## config.mk

```make
export PLATFORM = ihp-sg13g2
export DESIGN_NAME = regfile_bist_initiator
export DESIGN_NICKNAME = d
export VERILOG_FILES = /design/src/rtl/regfile_bist_initiator.sv
export SDC_FILE = /design/constraint.sdc
export NUM_CORES = 1
export LEC_CHECK = 0
export ABC_AREA = 0
export BUFFER_PORTS_ARGS = -buffer_cell sg13g2_buf_2
export CAP_MARGIN = 5
export CELL_PAD_IN_SITES_DETAIL_PLACEMENT = 0
export CELL_PAD_IN_SITES_GLOBAL_PLACEMENT = 1
export CORE_MARGIN = 17
export CORE_UTILIZATION = 37
export DETAILED_ROUTE_END_ITERATION = 8
export PLACE_DENSITY_LB_ADDON = 0.25
export SETUP_SLACK_MARGIN = 0.05
export SLEW_MARGIN = 25
export SYNTH_ARGS = -nofsm -noshare
export SYNTH_HDL_FRONTEND = slang
export SYNTH_SLANG_ARGS = --single-unit
```

## constraint.sdc

```tcl
create_clock -name CLK -period 3.8 [get_ports CLK]
set_clock_uncertainty 0.2 [all_clocks]
set_input_delay 0.38 -clock CLK [delete_from_list [all_inputs] [get_ports CLK]]
set_output_delay 0.38 -clock CLK [all_outputs]
set_load 0.01 [all_outputs]
```

## src/rtl/regfile_bist_initiator.sv

```systemverilog
// regfile_bist_initiator: write/read-back self-test initiator for a latency-insensitive register file; BIST_INV_PASS_EN adds an inverted-pattern pass
module regfile_bist_initiator #(
    parameter int width = 32,
    parameter int n = 5,
    parameter int size = 32,
    parameter logic [width-1:0] seed = width'(32'hA5A5A5A5)
) (
    input  logic             CLK,
    input  logic             RST,
    input  logic             START,
    output logic             BUSY,
    output logic             DONE,
    output logic             PASS,
    output logic [n:0]       ERR_COUNT,
    output logic [n-1:0]     FIRST_FAIL_INDEX,
    output logic [n-1:0]     READ_REQ_WRITE,
    output logic             READ_REQ_WRITE_VALID,
    input  logic             READ_REQ_WRITE_CONSUMED,
    input  logic [width-1:0] READ_RESP_READ,
    input  logic             READ_RESP_READ_VALID,
    output logic             READ_RESP_READ_CONSUMED,
    output logic             WRITE_EN_WRITE,
    output logic             WRITE_EN_WRITE_VALID,
    input  logic             WRITE_EN_WRITE_CONSUMED,
    output logic [n-1:0]     WRITE_INDEX_WRITE,
    output logic             WRITE_INDEX_WRITE_VALID,
    input  logic             WRITE_INDEX_WRITE_CONSUMED,
    output logic [width-1:0] WRITE_DATA_WRITE,
    output logic             WRITE_DATA_WRITE_VALID,
    input  logic             WRITE_DATA_WRITE_CONSUMED
);

`ifdef BIST_INV_PASS_EN
    typedef enum logic [2:0] {S_IDLE, S_WR, S_RD, S_INV_WR, S_INV_RD, S_DONE} state_t;
`else
    typedef enum logic [2:0] {S_IDLE, S_WR, S_RD, S_DONE} state_t;
`endif

    state_t state, state_n;
    logic [n:0] idx;
    logic [n:0] err_n;
    logic [2:0] wr_v, wr_f, wr_c, wr_fn;
    logic rq_v, rq_f, rs_f, rq_fn, rs_fn;
    logic wr_st, rd_st, inv, last, wr_done, rd_done, mis, start_ok;
    logic [width-1:0] pat, exp_d;

`ifdef BIST_INV_PASS_EN
    assign wr_st = state == S_WR || state == S_INV_WR;
    assign rd_st = state == S_RD || state == S_INV_RD;
    assign inv = state == S_INV_WR || state == S_INV_RD;
`else
    assign wr_st = state == S_WR;
    assign rd_st = state == S_RD;
    assign inv = 1'b0;
`endif

    // Beat bookkeeping: a beat finishes once every channel has been accepted, in any order
    always_comb begin
        pat = seed ^ width'(idx[n-1:0]);
        exp_d = inv ? ~pat : pat;
        wr_c = {WRITE_DATA_WRITE_CONSUMED, WRITE_INDEX_WRITE_CONSUMED, WRITE_EN_WRITE_CONSUMED};
        wr_fn = wr_f | (wr_v & wr_c);
        wr_done = wr_st && (&wr_fn);
        READ_RESP_READ_CONSUMED = rd_st && !rs_f && READ_RESP_READ_VALID;
        rq_fn = rq_f | (rq_v & READ_REQ_WRITE_CONSUMED);
        rs_fn = rs_f | READ_RESP_READ_CONSUMED;
        rd_done = rd_st && rq_fn && rs_fn;
        last = idx == (n+1)'(size - 1);
        mis = READ_RESP_READ_CONSUMED && READ_RESP_READ != exp_d;
        err_n = (mis && ERR_COUNT != '1) ? ERR_COUNT + 1'b1 : ERR_COUNT;
        start_ok = START && (state == S_IDLE || state == S_DONE);
    end

    // Next-state logic; START is only honoured while idle or finished
    always_comb begin
        state_n = state;
        case (state)
            S_IDLE, S_DONE: if (START) state_n = S_WR;
            S_WR:           if (wr_done && last) state_n = S_RD;
`ifdef BIST_INV_PASS_EN
            S_RD:           if (rd_done && last) state_n = S_INV_WR;
            S_INV_WR:       if (wr_done && last) state_n = S_INV_RD;
            S_INV_RD:       if (rd_done && last) state_n = S_DONE;
`else
            S_RD:           if (rd_done && last) state_n = S_DONE;
`endif
            default:        state_n = S_IDLE;
        endcase
    end

    // State register
    always_ff @(posedge CLK) begin
        if (RST) state <= S_IDLE;
        else state <= state_n;
    end

    // Handshake flags, index and result registers; an all-clear beat relaunches one cycle later
    always_ff @(posedge CLK) begin
        if (RST) begin
            idx <= '0;
            wr_v <= '0;
            wr_f <= '0;
            rq_v <= 1'b0;
            rq_f <= 1'b0;
            rs_f <= 1'b0;
            ERR_COUNT <= '0;
            FIRST_FAIL_INDEX <= '0;
            PASS <= 1'b0;
        end else if (start_ok) begin
            idx <= '0;
            ERR_COUNT <= '0;
            FIRST_FAIL_INDEX <= '0;
            PASS <= 1'b0;
        end else begin
            if (wr_st) begin
                wr_v <= (wr_v == '0 && wr_f == '0) ? 3'b111 : wr_v & ~wr_c;
                wr_f <= wr_done ? '0 : wr_fn;
            end
            if (rd_st) begin
                rq_v <= (!rq_v && !rq_f) ? 1'b1 : rq_v & ~READ_REQ_WRITE_CONSUMED;
                rq_f <= rd_done ? 1'b0 : rq_fn;
                rs_f <= rd_done ? 1'b0 : rs_fn;
            end
            if (wr_done || rd_done) idx <= last ? '0 : idx + 1'b1;
            ERR_COUNT <= err_n;
            if (mis && ERR_COUNT == '0) FIRST_FAIL_INDEX <= idx[n-1:0];
            if (state_n == S_DONE && state != S_DONE) PASS <= err_n == '0;
        end
    end

    assign BUSY = state != S_IDLE && state != S_DONE;
    assign DONE = state == S_DONE;
    assign READ_REQ_WRITE = idx[n-1:0];
    assign READ_REQ_WRITE_VALID = rq_v;
    assign WRITE_EN_WRITE = 1'b1;
    assign WRITE_EN_WRITE_VALID = wr_v[0];
    assign WRITE_INDEX_WRITE = idx[n-1:0];
    assign WRITE_INDEX_WRITE_VALID = wr_v[1];
    assign WRITE_DATA_WRITE = exp_d;
    assign WRITE_DATA_WRITE_VALID = wr_v[2];

endmodule
```

==> summary.txt, run 1 <==
Outcome
  • Status: completed

Global routing
  • Vias in the first global route: 1725
  • Pin count of the biggest net entering global routing: 9
  • Initial antenna violation count: 0
  • Global-route wire length before repair: 10900 um
  • GR Overflow Total: 0
  • GRT Util Overall: 0.0610

Worst setup path
  • CP Buf/Inv Count: 1
  • Slowest stage delay, CP: 290 ps
  • R2r startpoint: idx[1]
  • Crit Path Max Fanout: 8
  • Critical Path AT: 1560 ps
  • Path type of the worst setup path: register to register
  • R2R Path End: PASS
  • Worst path depth: 8
  • Crit path launch type: register
  • CP max-delay cell: dfrbpq_1
  • Crit path cell chain: xnor2_1, nand4_1, nor4_2, a21oi_2, buf_1, nand4_1, mux2_1, o21ai_1
  • CP delay by family, top: simple AND/OR/NAND/NOR gates
  • Worst path required time: 3700 ps
  • R2R depth: 8
  • R2R setup slack: 2130 ps
  • Crit. End Element: register
  • CP endpoint: PASS
  • Top cell by count, worst path: nand4_1
  • CP Launch Point: idx[1]

Die
  • Core Box Area: 0.00853 mm2
  • Row Count: 24
  • Starting density of the core: 0.386
  • # Taps: 0
  • Overall die height: 128 um
  • I/O pin count: 102
  • DIE AREA: 0.0165 mm2
  • Die X: 128 um

Synthesis
  • Compound-Gate Fraction of Synth Area: 0.0891
  • Area share of and/or/nand/nor cells after synthesis: 0.288
  • Cell variety after synth: 29
  • Post-Syn Area per Cell: 13.9 um2
  • Post-synthesis register bit count: 29
  • Cells after synthesis: 237
  • Synth warn: 1
  • Combinational family with the most area after synthesis: simple AND/OR/NAND/NOR gates
  • Most used flip-flop cell after synthesis: dfrbpq_1
  • Cell Area, Synth: 0.00330 mm2
  • Post-synthesis mux area share: 0.0116
  • Register area share after synthesis: 0.431
  • Xor and xnor area share after synthesis: 0.0528

CTS
  • Max Root-Sink Buffers: 2
  • CTS Hold Buffers Added: 0
  • Inserted Clock Buffers: 9
  • Htree depth: 3
  • Root buffer cell: buf_4
  • Worst skew pair latency: 220 ps
  • Post_cts resized: 0
  • Clock Sinks: 29
  • CTS clk-pin slew, worst paths: 40 ps
  • Postcts setup bufs: 0
  • CTS tree: done

Routing
  • Routed wire per std cell: 21.5 um
  • Post-route DRC: 0
  • Drt total wl: 7210 um
  • DR vias/cell: 4.77
  • Detailed-route via count: 1603
  • DRT iter0 DRCs: 113
  • First-pass detailed-route iteration total: 4
  • Final ANT Viol Nets: 0

Power and ir drop
  • Pwr dens: 152 mW/mm2
  • Peak supply drop: 2.29 mV
  • Static Leakage: 279 nW
  • Tot Pwr: 638 uW

Final layout
  • Layout cell share with drive strength beyond 1: 0.259
  • Final Net Count: 375
  • Most common cell after layout, fill and taps aside: buf_2
  • Fill count: 559
  • Ant. Diodes: 0
  • Finished Core Util: 0.491
  • Post-route insts no fill: 336
  • Syn-to-layout area delta: 27.2%
  • Most frequent cells in the layout: 73 x buf_2, 44 x tiehi, 29 x dfrbpq_1
  • Finished Cell Area: 0.00419 mm2

Placed design
  • Input/output buffers: 73
  • Sum of net half-perimeters after detailed placement: 5990 um
  • Inst Count DP: 324
  • Final Wtd Congestion: 0.583
  • DP Area: 0.00405 mm2
  • Worst slack at placement: 1950 ps

Timing
  • Pins over their fanout limit: 0
  • Worst rel slew slack: 0.884
  • Setup TNS: 0 ps
  • Final WS setup: 2130 ps
  • Measured slew at the worst slew-check pin: 291 ps
  • Worst Hold Slack: 92.3 ps
  • Final setup viols: 0
  • Fin crit share: 0.438
  • Final min period: 1670 ps
  • Max Fclk: 0.600 GHz
  • RSZ-0062 raised after global routing: no
  • Final Hold Vio Count: 0
  • Pins Over Slew Limit: 0

Flow run
  • Max cap viols: 0

Worst hold path
  • Min-delay worst type: register to register
==> how the worst min path moves through the flow <==
stage	startpoint	endpoint	slack [ps]	depth (start not counted)
after detailed placement	idx[5]	idx[5]	70	1
after global routing	idx[5]	idx[5]	100	1
final	idx[5]	idx[5]	90	1
after global placement	idx[5]	idx[5]	70	1
after floorplan	idx[5]	idx[5]	60	1
after CTS	idx[5]	idx[5]	90	1
==> synth_stat cells (6+ instances only) <==
library cell	number	share of area
a21oi_1	18	0.050
and2_1	6	0.017
buf_1	44	0.097
dfrbpq_1	29	0.43
inv_1	11	0.018
nand2_1	16	0.035
nand2b_1	15	0.041
nand3_1	13	0.036
nand4_1	7	0.023
nor2_1	19	0.042
nor2b_1	11	0.030
o21ai_1	7	0.019
xnor2_1	6	0.026
xor2_1	6	0.026
==> kinds of logic (layout without fill, tap and decap cells) <==
family	count (synthesis)	in the layout
flip-flops	29	29
AO/OA/AOI/OAI	30	30
AND/OR/NAND/NOR	105	105
multiplexers	2	2
XOR/XNOR	12	12
buffers and inverters	57	101
other	2	57
==> power by group <==
group | switching (mW) | internal (mW)
combinational | 0.0271 | 0.0204
sequential | 0.00387 | 0.419
clock | 0.0784 | 0.0888
total | 0.109 | 0.528
==> sequential cells by signal (all words and copies together) (netlist names) <==
| register | flops |
|---|---|
| rs_f | 1 |
| READ_REQ_WRITE_VALID | 1 |
| state | 2 |
| wr_v | 3 |
| ERR_COUNT | 6 |
| wr_f | 3 |
| idx | 6 |
| FIRST_FAIL_INDEX | 5 |
| rq_f | 1 |
| PASS | 1 |
==> worst reg2reg max path: stages, from the launching register on <==
cell	delay, ps
dfrbpq_1	290
xnor2_1	140
nand4_1	150
nor4_2	160
a21oi_2	100
buf_1	170
nand4_1	90
mux2_1	170
o21ai_1	80
==> area by class of cell <==
type / count / area, um2 / area share
multi-input cells: 149 / 1460 / 0.347
inverters: 11 / 59.9 / 0.0143
repair buffers: 78 / 699 / 0.167
flip-flops and latches: 29 / 1420 / 0.339
tie cells: 57 / 414 / 0.0986
clock inverters: 3 / 16.3 / 0.00389
clock buffers: 9 / 131 / 0.0311
==> layer usage <==
layer	GRT usage	vias up	wire length, um
Metal2	0.148	670	4040
Metal5	0	-	0
Metal1	-	911	-
Metal3	0.101	22	3100
Metal4	0	0	75
(Power assumes the default switching activity.)
==> run 2, diff against run 1 <==
--- a/config.mk
+++ b/config.mk
@@ -5,13 +5,13 @@
 export SDC_FILE = /design/constraint.sdc
 export NUM_CORES = 1
 export LEC_CHECK = 0
-export ABC_AREA = 0
+export ABC_AREA = 1
 export BUFFER_PORTS_ARGS = -buffer_cell sg13g2_buf_2
 export CAP_MARGIN = 5
 export CELL_PAD_IN_SITES_DETAIL_PLACEMENT = 0
 export CELL_PAD_IN_SITES_GLOBAL_PLACEMENT = 1
 export CORE_MARGIN = 17
-export CORE_UTILIZATION = 37
+export CORE_UTILIZATION = 34
 export DETAILED_ROUTE_END_ITERATION = 8
 export PLACE_DENSITY_LB_ADDON = 0.25
 export SETUP_SLACK_MARGIN = 0.05
==> constraint.sdc (replaced) <==
create_clock -name CLK -period 1.6 [get_ports CLK]
set_clock_uncertainty 0.2 [all_clocks]
set_input_delay 0.16 -clock CLK [delete_from_list [all_inputs] [get_ports CLK]]
set_output_delay 0.16 -clock CLK [all_outputs]
set_load 0.01 [all_outputs]
==> run 2 against run 1 <==
  * First-iteration DRC count is 42% lower
  * Register-to-register slack worse by 2000 ps
  * Cell count up 16%
  * Non-clock buffer count increased by 18
  * Sequential power increased by 140%
  * Utilization down 0.55 points
  * Clock power up 140%
  * Critical path depth fell by 1
==> summary.txt, run 2 <==
Outcome
  • Status: completed

Timing
  • Fin crit share: 0.923
  • Max Fclk: 0.677 GHz
  • Measured slew at the worst slew-check pin: 300 ps (+9.01 ps)
  • Final min period: 1480 ps
  • Pins Over Slew Limit: 0 (unchanged)
  • Worst rel slew slack: 0.880 (-0.00359)
  • Pins over their fanout limit: 0 (unchanged)
  • Worst Hold Slack: 66.0 ps (-26.2 ps)
  • Setup TNS: 0 ps (unchanged)
  • Final setup viols: 0 (unchanged)
  • RSZ-0062 raised after global routing: yes
  • Final Hold Vio Count: 0 (unchanged)

Die
  • DIE AREA: 0.0178 mm2 (+7.8%)
  • Core Box Area: 0.00934 mm2 (+9.5%)
  • Row Count: 25 (+4.2%)
  • Die X: 133 um (+3.8%)
  • Starting density of the core: 0.359 (-0.0273)
  • Overall die height: 133 um (+3.8%)
  • I/O pin count: 102 (unchanged)
  • # Taps: 0 (unchanged)

Final layout
  • Most frequent cells in the layout: 74 x buf_2, 44 x tiehi, 41 x inv_1
  • Most common cell after layout, fill and taps aside: buf_2
  • Finished Cell Area: 0.00454 mm2 (+8.3%)
  • Regs by FF count: ERR_COUNT x6, idx x6, FIRST_FAIL_INDEX x5
  • Final Net Count: 430 (+15%)
  • Ant. Diodes: 0 (unchanged)
  • Layout cell share with drive strength beyond 1: 0.292 (+0.0326)
  • Syn-to-layout area delta: 35.3%

Power and ir drop
  • Tot Pwr: 1.54 mW (+140%)
  • Peak supply drop: 2.06 mV (-10%)
  • Static Leakage: 313 nW (+12%)
  • Pwr dens: 340 mW/mm2 (+120%)

Worst setup path
  • Crit path cell chain: dlygate4sd3_1, buf_2, a21oi_1, nor2_2, nand4_1, a21oi_1, dlygate4sd3_1
  • Crit. End Element: register
  • Crit Path Max Fanout: 3 (-5)
  • Worst path required time: 1510 ps (-2190 ps)
  • Path type of the worst setup path: input port to register
  • Crit path launch type: input port
  • CP max-delay cell: dlygate4sd3_1
  • Slowest stage delay, CP: 370 ps (+80 ps)
  • Critical Path AT: 1380 ps (-180 ps)

Global routing
  • Pin count of the biggest net entering global routing: 9 (unchanged)
  • Initial antenna violation count: 0 (unchanged)
  • Vias in the first global route: 1768 (+2.5%)
  • Global-route wire length before repair: 11200 um (+2.2%)
  • GRT Util Overall: 0.0583 (-0.00273)
  • GR Overflow Total: 0 (unchanged)

Synthesis
  • Synth area leaders: dfrbpq_1 42%, buf_1 9.3%, nand2_1 7.6%
  • Compound-Gate Fraction of Synth Area: 0.0978 (+0.00874)
  • Top-count cell post-synth: buf_1
  • Area share of and/or/nand/nor cells after synthesis: 0.290 (+0.00205)
  • Xor and xnor area share after synthesis: 0.0216 (-0.0312)
  • Post-Syn Area per Cell: 12.4 um2 (-11%)
  • Register area share after synthesis: 0.423 (-0.00745)
  • Post-synthesis register bit count: 29 (unchanged)
  • Area fraction of the dominant cell type after synthesis: 0.423 (-0.00745)
  • Cell variety after synth: 25 (-14%)
  • Cells after synthesis: 271 (+14%)
  • Most frequent cells after synthesis: 43 x buf_1, 38 x inv_1, 35 x nand2_1, 32 x nor2_1, 29 x dfrbpq_1
  • Synth area leader: dfrbpq_1
  • Post-synthesis mux area share: 0 (-0.0116)
  • Synth warn: 1 (unchanged)
  • Cell Area, Synth: 0.00336 mm2 (+1.8%)
  • Combinational family with the most area after synthesis: simple AND/OR/NAND/NOR gates
  • Most used flip-flop cell after synthesis: dfrbpq_1

Routing
  • First-pass detailed-route iteration total: 4 (unchanged)
  • Detailed-route via count: 1781 (+11%)
  • DR vias/cell: 4.55 (-4.5%)
  • DRT iter0 DRCs: 66 (-42%)
  • Routed wire per std cell: 19.2 um (-10%)
  • Drt total wl: 7520 um (+4.3%)
  • Final ANT Viol Nets: 0 (unchanged)
  • Post-route DRC: 0 (unchanged)

Placed design
  • Sum of net half-perimeters after detailed placement: 6290 um (+5.1%)
  • Final Wtd Congestion: 0.492 (-16%)
  • Input/output buffers: 73 (unchanged)
  • DP Area: 0.00419 mm2 (+3.5%)

CTS
  • Inserted Clock Buffers: 9 (unchanged)
  • Root buffer cell: buf_4
  • Worst skew pair latency: 220 ps (about the same)
  • Htree depth: 3 (unchanged)
  • Clock Sinks: 29 (unchanged)
  • Max Root-Sink Buffers: 2 (unchanged)
  • CTS tree: done
  • CTS clk-pin slew, worst paths: 40 ps (about the same)

Worst hold path
  • Min-delay worst type: input port to register

Flow run
  • Max cap viols: 0 (unchanged)
[run 2: cell types whose count changed after synthesis, sizes merged, moves of 7 or more]
cell    change
nor2b       -9
nand2b      -9
nor3        +7
inv        +30
nand2      +25
nor2       +17
[run 2: worst paths after layout]
kind | from | to | slack, ps | cells past startpoint
setup reg to reg | state[1] | state[1] | 160 | 7
setup / recovery | WRITE_DATA_WRITE_CONSUMED | state[1] | 120 | 7
hold / removal | READ_REQ_WRITE_CONSUMED | READ_REQ_WRITE_VALID | 70 | 5
hold reg to reg | FIRST_FAIL_INDEX[1] | FIRST_FAIL_INDEX[1] | 100 | 2
[run 2: logic make-up (layout without fill, tap and decap cells)]
| logic type | after synthesis | after routing |
|---|---|---|
| and+or+nand+nor | 116 | 116 |
| buffers and inverters | 84 | 149 |
| AOI/OAI and AO/OA | 35 | 35 |
| DFF | 29 | 29 |
| xor gates and xnor gates | 5 | 5 |
| other | 2 | 57 |
[run 2: power by group]
group          switching, mW  internal [mW]
combinational         0.0784         0.0622
clock                  0.183          0.211
sequential           0.00893           1.00
total                  0.271           1.27
[run 2: what timing repair did]
item                                    in CTS  in global routing
hold buffers                                 6                  1
endpoints found under the setup margin       0                  8
hold endpoints to repair                     7                  1
gates resized for setup                      0                 15
setup buffers                                0                  5
[run 2: metal layers]
| metal | vias to the layer above | track usage | wire length, um |
|---|---|---|---|
| Metal1 | 1015 | - | - |
| Metal2 | 751 | 0.144 | 4130 |
| Metal5 | - | 0 | 0 |
| Metal4 | 0 | 0 | 42 |
| Metal3 | 15 | 0.0948 | 3340 |
[run 2: stage by stage]
step,instances,worst slack [ps],utilization
floorplan,326,218,-
global placement,367,96.5,0.448
detailed placement,367,82.0,0.448
CTS,385,67.0,0.474
global route,391,30.7,0.486
finish,391,123,0.486
[run 2: cell type report]
| type | instances | area [um2] |
|---|---|---|
| Clock buffer | 9 | 131 |
| Clock inverter | 3 | 16.3 |
| Fill cell | 608 | 4800 |
| Inverter | 41 | 236 |
| Multi-Input combinational cell | 156 | 1420 |
| Sequential cell | 29 | 1430 |
| Tie cell | 57 | 414 |
| Timing Repair Buffer | 96 | 894 |
[run 2: critical path: cells and delay by family]
family	cells	cell delay, ps
AO/OA/AOI/OAI	2	200
buffers and inverters	3	790
AND/OR/NAND/NOR	2	240
